## src/rtl/fetch_branch_unit.sv

```systemverilog
// fetch_branch_unit: single-issue fetch / issue / branch-resolve sequencer with NZCV flags and retire counter.
//   clk, rst                 clock, asynchronous active-high reset
//   imem_req/addr/ack/rdata  instruction memory fetch handshake (addr = current PC)
//   instr_out/valid/ready    held instruction handed to execute
//   ctl_valid + control bits execute completion, branch/flag controls, ALU zero and NZCV
//   flags, retire_count      architectural NZCV and retired-instruction count
module fetch_branch_unit #(
    parameter logic [63:0] RESET_PC = 64'h0
) (
    input  logic        clk,
    input  logic        rst,
    output logic        imem_req,
    output logic [63:0] imem_addr,
    input  logic        imem_ack,
    input  logic [31:0] imem_rdata,
    output logic [31:0] instr_out,
    output logic        instr_valid,
    input  logic        instr_ready,
    input  logic        ctl_valid,
    input  logic        UncondBranch,
    input  logic        ZeroBranch,
    input  logic        FlagBranch,
    input  logic        FlagWrite,
    input  logic        alu_zero,
    input  logic [3:0]  alu_flags,
    output logic [3:0]  flags,
    output logic [31:0] retire_count
);
    typedef enum logic [1:0] {IDLE, FETCH, ISSUE, EXEC} stateT;
    stateT state;
    logic [63:0] pc, brOffset, condOffset, nextPc;
    logic condBase, condTrue, taken;
    logic n, z, c, v;
    assign imem_addr = pc;
    assign {n, z, c, v} = flags;
    assign brOffset = {{36{instr_out[25]}}, instr_out[25:0], 2'b00};
    assign condOffset = {{43{instr_out[23]}}, instr_out[23:5], 2'b00};
    // Condition codes come in true/inverted pairs: bits [3:1] pick the test, bit 0 inverts it, 111x is always.
    always_comb begin
        case (instr_out[3:1])
            3'b000:  condBase = z;
            3'b001:  condBase = c;
            3'b010:  condBase = n;
            3'b011:  condBase = v;
            3'b100:  condBase = c & ~z;
            3'b101:  condBase = n == v;
            3'b110:  condBase = ~z & (n == v);
            default: condBase = 1'b1;
        endcase
        condTrue = (instr_out[3:1] == 3'b111) ? 1'b1 : condBase ^ instr_out[0];
    end
    // Highest-priority branch bit alone decides whether the branch is taken.
    assign taken = UncondBranch ? 1'b1 : ZeroBranch ? alu_zero : FlagBranch & condTrue;
    assign nextPc = pc + (taken ? (UncondBranch ? brOffset : condOffset) : 64'd4);
    always_ff @(posedge clk or posedge rst) begin
        if (rst) begin
            state        <= IDLE;
            pc           <= RESET_PC;
            instr_out    <= '0;
            flags        <= '0;
            retire_count <= '0;
            imem_req     <= 1'b0;
            instr_valid  <= 1'b0;
        end else begin
            case (state)
                IDLE: begin
                    state    <= FETCH;
                    imem_req <= 1'b1;
                end
                FETCH: if (imem_ack) begin
                    state       <= ISSUE;
                    imem_req    <= 1'b0;
                    instr_valid <= 1'b1;
                    instr_out   <= imem_rdata;
                end
                ISSUE: if (instr_ready) begin
                    state       <= EXEC;
                    instr_valid <= 1'b0;
                end
                EXEC: if (ctl_valid) begin
                    state        <= FETCH;
                    imem_req     <= 1'b1;
                    pc           <= nextPc;
                    retire_count <= retire_count + 32'd1;
                    if (FlagWrite) flags <= alu_flags;
                end
                default: begin
                    state       <= IDLE;
                    imem_req    <= 1'b0;
                    instr_valid <= 1'b0;
                end
            endcase
        end
    end
endmodule

```

## config.mk

```make
export PLATFORM = asap7
export DESIGN_NAME = fetch_branch_unit
export DESIGN_NICKNAME = d
export VERILOG_FILES = /design/src/rtl/fetch_branch_unit.sv
export SDC_FILE = /design/constraint.sdc
export NUM_CORES = 1
export LEC_CHECK = 0
export ABC_AREA = 1
export BUFFER_PORTS_ARGS = -buffer_cell BUFx2_ASAP7_75t_R
export CAP_MARGIN = 25
export CORE_UTILIZATION = 50
export CORNER = BC
export DETAILED_ROUTE_END_ITERATION = 6
export PLACE_DENSITY = 0.71
export SYNTH_ARGS = -nofsm -noshare
export SYNTH_HDL_FRONTEND = slang
export SYNTH_SLANG_ARGS = --single-unit
```

## constraint.sdc

```tcl
# times in ps, capacitances in fF
create_clock -name clk -period 720 [get_ports clk]
set_input_delay 36 -clock clk [delete_from_list [all_inputs] [get_ports clk]]
set_output_delay 36 -clock clk [all_outputs]
set_load 1 [all_outputs]
```

Word level (Yosys, flattened, before mapping):

Cells that the tools add are included.

* bits of input ports: 46
* register bits: 136
* word-level logic and storage cells: 54

* eq/ne operators: 14
* add/subtract/negate cells: 2
* reduce and logical (&&, ||, !) cells: 10
* muxes and demuxes: 16
* bitwise gates (word level): 5

Operators by type and width (count)
* $mux W64: 2
* $add A64 B64 Y64: 1
* $add A32 B1 Y32 const B: 1
* $eq A3 B3 Y1 const B: 4
* $reduce_and A3 Y1: 4
* $pmux W2 S4: 1
* $mux W1: 7
* $pmux W1 S7: 1
* $eq A3 B2 Y1 const B: 2
* $mux W2: 3
* $ne A2 B2 Y1 const B: 3
* $eq A2 B2 Y1 const B: 2
* $reduce_and A2 Y1: 2
* $and A1 B1 Y1: 3
* $eq A3 B1 Y1 const B: 1
* $logic_not A3 Y1: 1
* $pmux W1 S3: 1
* $reduce_bool A3 Y1: 1
* $eq A2 B1 Y1 const B: 1
* $logic_not A2 Y1: 1
* $pmux W1 S2: 1
* $reduce_bool A2 Y1: 1
* $eq A1 B1 Y1: 1
* $not A1 Y1: 1
* $xor A1 B1 Y1: 1

Logic depth before layout (Yosys ltp):

* word-level depth: 10
* depth in mapped cells: 23

Least setup slack after synthesis:

OpenSTA, ideal clock, no wires.

* path type: register -> register
* from: register instr_out[1]
* to: register pc[34] (netlist: imem_addr[34])
* stages on the path, launching flop included: 22
* data required time: 705.2 ps
* library setup time: 14.8 ps
* setup slack: 332.7 ps
* data arrival time: 372.5 ps
* cells stage by stage: DFFASRHQNx1 BUFx6f NAND2x2 INVx1 AOI21x1 OAI21x1 NAND3x1 AOI21x1 OAI21x1 BUFx12f BUFx12f NAND2x2 NAND2x2 FAx1 NAND3x1 OAI21x1 NAND2x1 NAND2x1 AOI21x1 OAI21x1 XOR2x2 AO21x1

* cells in the longest elaborated chain, start to end: 9

RTL lines
* start, declared: RTL line 16 `output logic [31:0] instr_out,`
* start signal, assigned: RTL line 74 `instr_out <= imem_rdata;`
* $eq A3 B3 Y1 (tied with other cells): RTL line 40 `case (instr_out[3:1])`
* $pmux W1 S7: RTL line 40
* $xor A1 B1 Y1: RTL line 50 `condTrue = (instr_out[3:1] == 3'b111) ? 1'b1 : condBase ^ instr_out[0];`
* $mux W1: RTL line 50
* $and A1 B1 Y1: RTL line 53 `assign taken = UncondBranch ? 1'b1 : ZeroBranch ? alu_zero : FlagBranch & condTrue;`
* $mux W1 (2 in series): RTL line 53
* $mux W64 (*): RTL line 54 `assign nextPc = pc + (taken ? (UncondBranch ? brOffset : condOffset) : 64'd4);`
* $add A64 B64 Y64 (*): RTL line 54
* end signal, assigned: RTL line 83 `pc <= nextPc;`
* end, declared: RTL line 31 `logic [63:0] pc, brOffset, condOffset, nextPc;`

Every way passes the cells marked *; elsewhere a longest branch is shown, timed or not.
A chain may end at the register's enable or synchronous reset.

Final worst setup path:

* from: register instr_out[2]
* to: register pc[52] (netlist: imem_addr[52])

Same word-level chain as after synthesis.

==> key figures <==
Status
  • Result of the run: finished clean

STA
  • Setup tns final: 0 ps
  • Final setup margin: about 140 ps
  • Fin Clk Skew: around 6.3 ps
  • Transition time at the pin with the least slew margin: about 230 ps
  • Setup violations, final: 0
  • Fin. Hold Viols: 0
  • Setup repair after global routing missed its margin: false
  • Maximum clock frequency: between 1500 and 2000 MHz
  • Min cycle time layout: around 580 ps
  • Worst hold slack across all endpoints: a little over 6 ps
  • Portion of the clock cycle consumed by the worst path in the final layout: about four fifths
  • Relative slew slack: 26.7%
  • Slew Viols, Final: 0

Global routing
  • Global route total overflow: 0
  • M4 usage in global routing: around 4%
  • GR Layer Usage M2: between 20% and 30%
  • Wire length of the first global-routing pass: 8010 um
  • GRT Total Usage: about 13%
  • Via count of the first global-routing pass: about 15,000
  • Largest net degree at the start of global routing: 63
  • Busiest layer in global routing: M2
  • GRT M3 Usage: between 20% and 30%

Worst setup path
  • Category of the most critical setup path: reg -> reg
  • Worst reg2reg path startpoint: instr_out[2]
  • List of cells traversed by the critical path: NOR2x2 > INVx1 > NAND2x1 > OAI21x1 > NAND3x1 > AOI21x1 > OAI21x1 > BUFx6f > NAND2x2 > BUFx6f > XOR2x2 > NOR2x1 > NAND2x1 > NOR2x1 > NAND2x1 > NOR2x1 > INVx1 > NOR2x1 > NOR3x1 > OAI21x1 > NAND2x1
  • Worst r2r dst: imem_addr[52]
  • Sort of element at the start of the critical path: flip-flop
  • Cell type group with the largest total delay on the critical path: simple AND/OR/NAND/NOR gates
  • Worst EP required: ~770 ps
  • Setup slack, reg-to-reg: roughly 140 ps
  • Arrival time at the worst endpoint: 629 ps
  • R2r worst-path depth: 21
  • Capturing element type of the critical path: flip-flop
  • Critical path's largest stage delay: 73 ps
  • Buffers plus inverters on the worst setup path: 4
  • Maximum fanout along the worst path: 56
  • Cell at the slowest stage of the critical path: DFFASRHQNx1

Routing
  • Number of optimization iterations in the first detailed-route pass: 3
  • Drt total wl: ~5300 um
  • Number of vias after detailed routing: 16,200
  • Drt drc: 0
  • Ratio of routed vias to standard cells: ~7
  • First DRT Iteration DRCs: between 200 and 250
  • Average wire per cell in the routed design: 2.29 um
  • Antenna-violating nets left: 0

Clock network
  • CTS resizes: 0
  • Clock latency at the later pin of the worst-skew pair: approximately 69 ps
  • Clock-pin slew on the worst setup and hold paths: between 10 and 15 ps
  • Num Clock Sinks: ~130
  • Count of H-tree levels built during CTS: 4
  • Bufs on Longest Clock Path: 2
  • Number of buffers inserted by post-CTS setup repair: 0
  • Clock tree from TritonCTS: built
  • Hold bufs inserted after CTS: 84
  • Clock buffer count from CTS: 17
  • Clock Root Buffer: BUFx4

Placement
  • Number of input and output port buffers inserted: between 150 and 200
  • Placed standard-cell area: around 230 sq um
  • Placed wire-length estimate: between 4000 and 5000 um
  • Worst setup slack before clock tree synthesis: 191 ps
  • Last weighted congestion value of the routability-driven placer: between 0.6 and 0.7

Finish
  • Fraction of layout instances using a drive strength above 1: 27.1%
  • Synthesis-to-layout area growth: 14.6%
  • Antenna diodes: 0
  • Commonest non-fill, non-tap cells in the layout: INVx1, BUFx2, NAND2x1, NOR2x1, OAI21x1
  • Final design area excluding fillers: ~240 sq um
  • Most frequent standard cell in the layout excluding fill and tap cells: INVx1
  • Fill cell total of the finished layout: about 2,200
  • Final Net Count: roughly 2,200

Synth
  • Post-synthesis instance area: 207 sq um
  • XOR/XNOR Fraction of Synth Area: around 11%
  • Area fraction in and, or, nand and nor cells after synthesis: between 20 and 30%
  • Post-Syn Area per Cell: about 0.12 sq um
  • Share of synthesized area occupied by flip-flops and latches: about 24%
  • Share of synthesized cell area in full adder, half adder and majority cells: less than 1%
  • Unique cell type count in the Yosys netlist: 37
  • Compound-Gate Fraction of Synth Area: 25.9%
  • Main combinational cell family by area after synthesis: simple AND/OR/NAND/NOR gates
  • Yosys warnings: 1
  • Cells after Synth: roughly 1,800
  • Number of storage elements in the synthesis netlist: roughly 130

Die
  • Row count: 75
  • Number of primary I/O pins: 180
  • Chip width: about 22 um
  • Total Die Area: between 500 and 600 sq um
  • Effective utilization at floorplan: 50.5%
  • Standard cell core area: ~410 sq um
  • Die outline height: between 20 and 25 um

Pwr
  • Worst IR Drop VDD: around 3.6 mV
  • Cell area power density: 13,200 nW/um^2
  • Lkg Pwr: approximately 0.13 uW

Min path
  • Hold WC Path Type: in -> async

Run
  • Total of max-cap violations: 0
==> logic make-up (layout without fill, tap and decap cells) <==
family,Yosys count,count (layout)
simple gates,609,609
fa+ha+maj,1,1
other cells,2,136
xor+xnor,143,143
flops,134,134
buf+inv,378,627
compound gates,495,495
==> layout make-up <==
| class | count | area, sq um | share of cell area [%] |
|---|---|---|---|
| Clock buffer | 20 | 3.79 | 1.59 |
| Clock inverter | 11 | 0.919 | 0.386 |
| Inverter | 329 | 14.7 | 6.18 |
| Multi-Input combinational cell | 1248 | 137 | 57.7 |
| Sequential cell | 134 | 50.8 | 21.4 |
| Tap cell | 150 | 4.37 | 1.84 |
| Tie cell | 136 | 5.95 | 2.50 |
| Timing Repair Buffer | 267 | 20.0 | 8.39 |
==> power breakdown <==
part	internal [uW]	switching [uW]	total (uW)
Sequential	425	129	554
Combinational	937	1370	2310
Clock	155	129	284
==> routing by layer <==
layer	vias up	wire, um
M7	-	0
M6	0	1
M5	2	158
M4	144	551
M3	994	2660
M2	8973	1880
M1	6126	-
==> through the flow <==
stage | total power, uW | util [%] | std cells
final | 3150 | 57.8 | 2295
after global routing | 3260 | 57.8 | 2295
after floorplan | 2510 | - | 1896
after detailed placement | 2840 | 55.2 | 2180
after CTS | 3140 | 57.8 | 2295
after global placement | 2830 | 55.1 | 2178
==> state kept, by name, indices dropped and copies added, names as in the netlist <==
register,flops
state,2
imem_addr,62
flags,4
imem_req,1
retire_count,32
instr_out,32
instr_valid,1
==> worst register-to-register path, stage by stage, from the launching register on <==
cell	delay [ps]
DFFASRHQNx1	73
NOR2x2	22
INVx1	12
NAND2x1	8
OAI21x1	18
NAND3x1	11
AOI21x1	11
OAI21x1	10
BUFx6f	28
NAND2x2	110
BUFx6f	44
XOR2x2	66
NOR2x1	19
NAND2x1	22
NOR2x1	21
NAND2x1	20
NOR2x1	15
INVx1	10
NOR2x1	11
NOR3x1	10
OAI21x1	9
NAND2x1	11
==> Yosys cell counts, drive strengths merged <==
cell type	instances	area share, %
BUF	49	2.3
OR5	1	0.056
AO22	1	0.063
AND5	3	0.17
AO21	122	5.1
AND3	58	2.4
AOI21	162	9.1
NAND3	29	2.6
FA	1	0.098
OAI21	170	9.6
AND2	31	1.3
OA21	36	1.8
TIEHI	1	0.021
NAND2	244	11
NOR2	225	10
TIELO	1	0.021
NOR3	12	0.93
AND4	1	0.049
OR2	4	0.17
INV	329	7.1
XNOR2	1	0.077
AOI211	1	0.084
DFFASRHQN	134	24
OR4	1	0.049
AOI22	3	0.21
XOR2	142	11
==> worst max-delay path by stage <==
stage	startpoint	endpoint	slack, ps	cells past startpoint
2_1_floorplan	instr_out[1]	imem_addr[34]	333	21
3_3_place_gp	UncondBranch	imem_addr[52]	198	16
3_5_place_dp	UncondBranch	imem_addr[52]	191	16
4_1_cts	instr_out[2]	imem_addr[52]	191	21
5_1_grt	instr_out[2]	imem_addr[52]	122	21
6_report	instr_out[2]	imem_addr[52]	143	21
(Power assumes the default switching activity.)
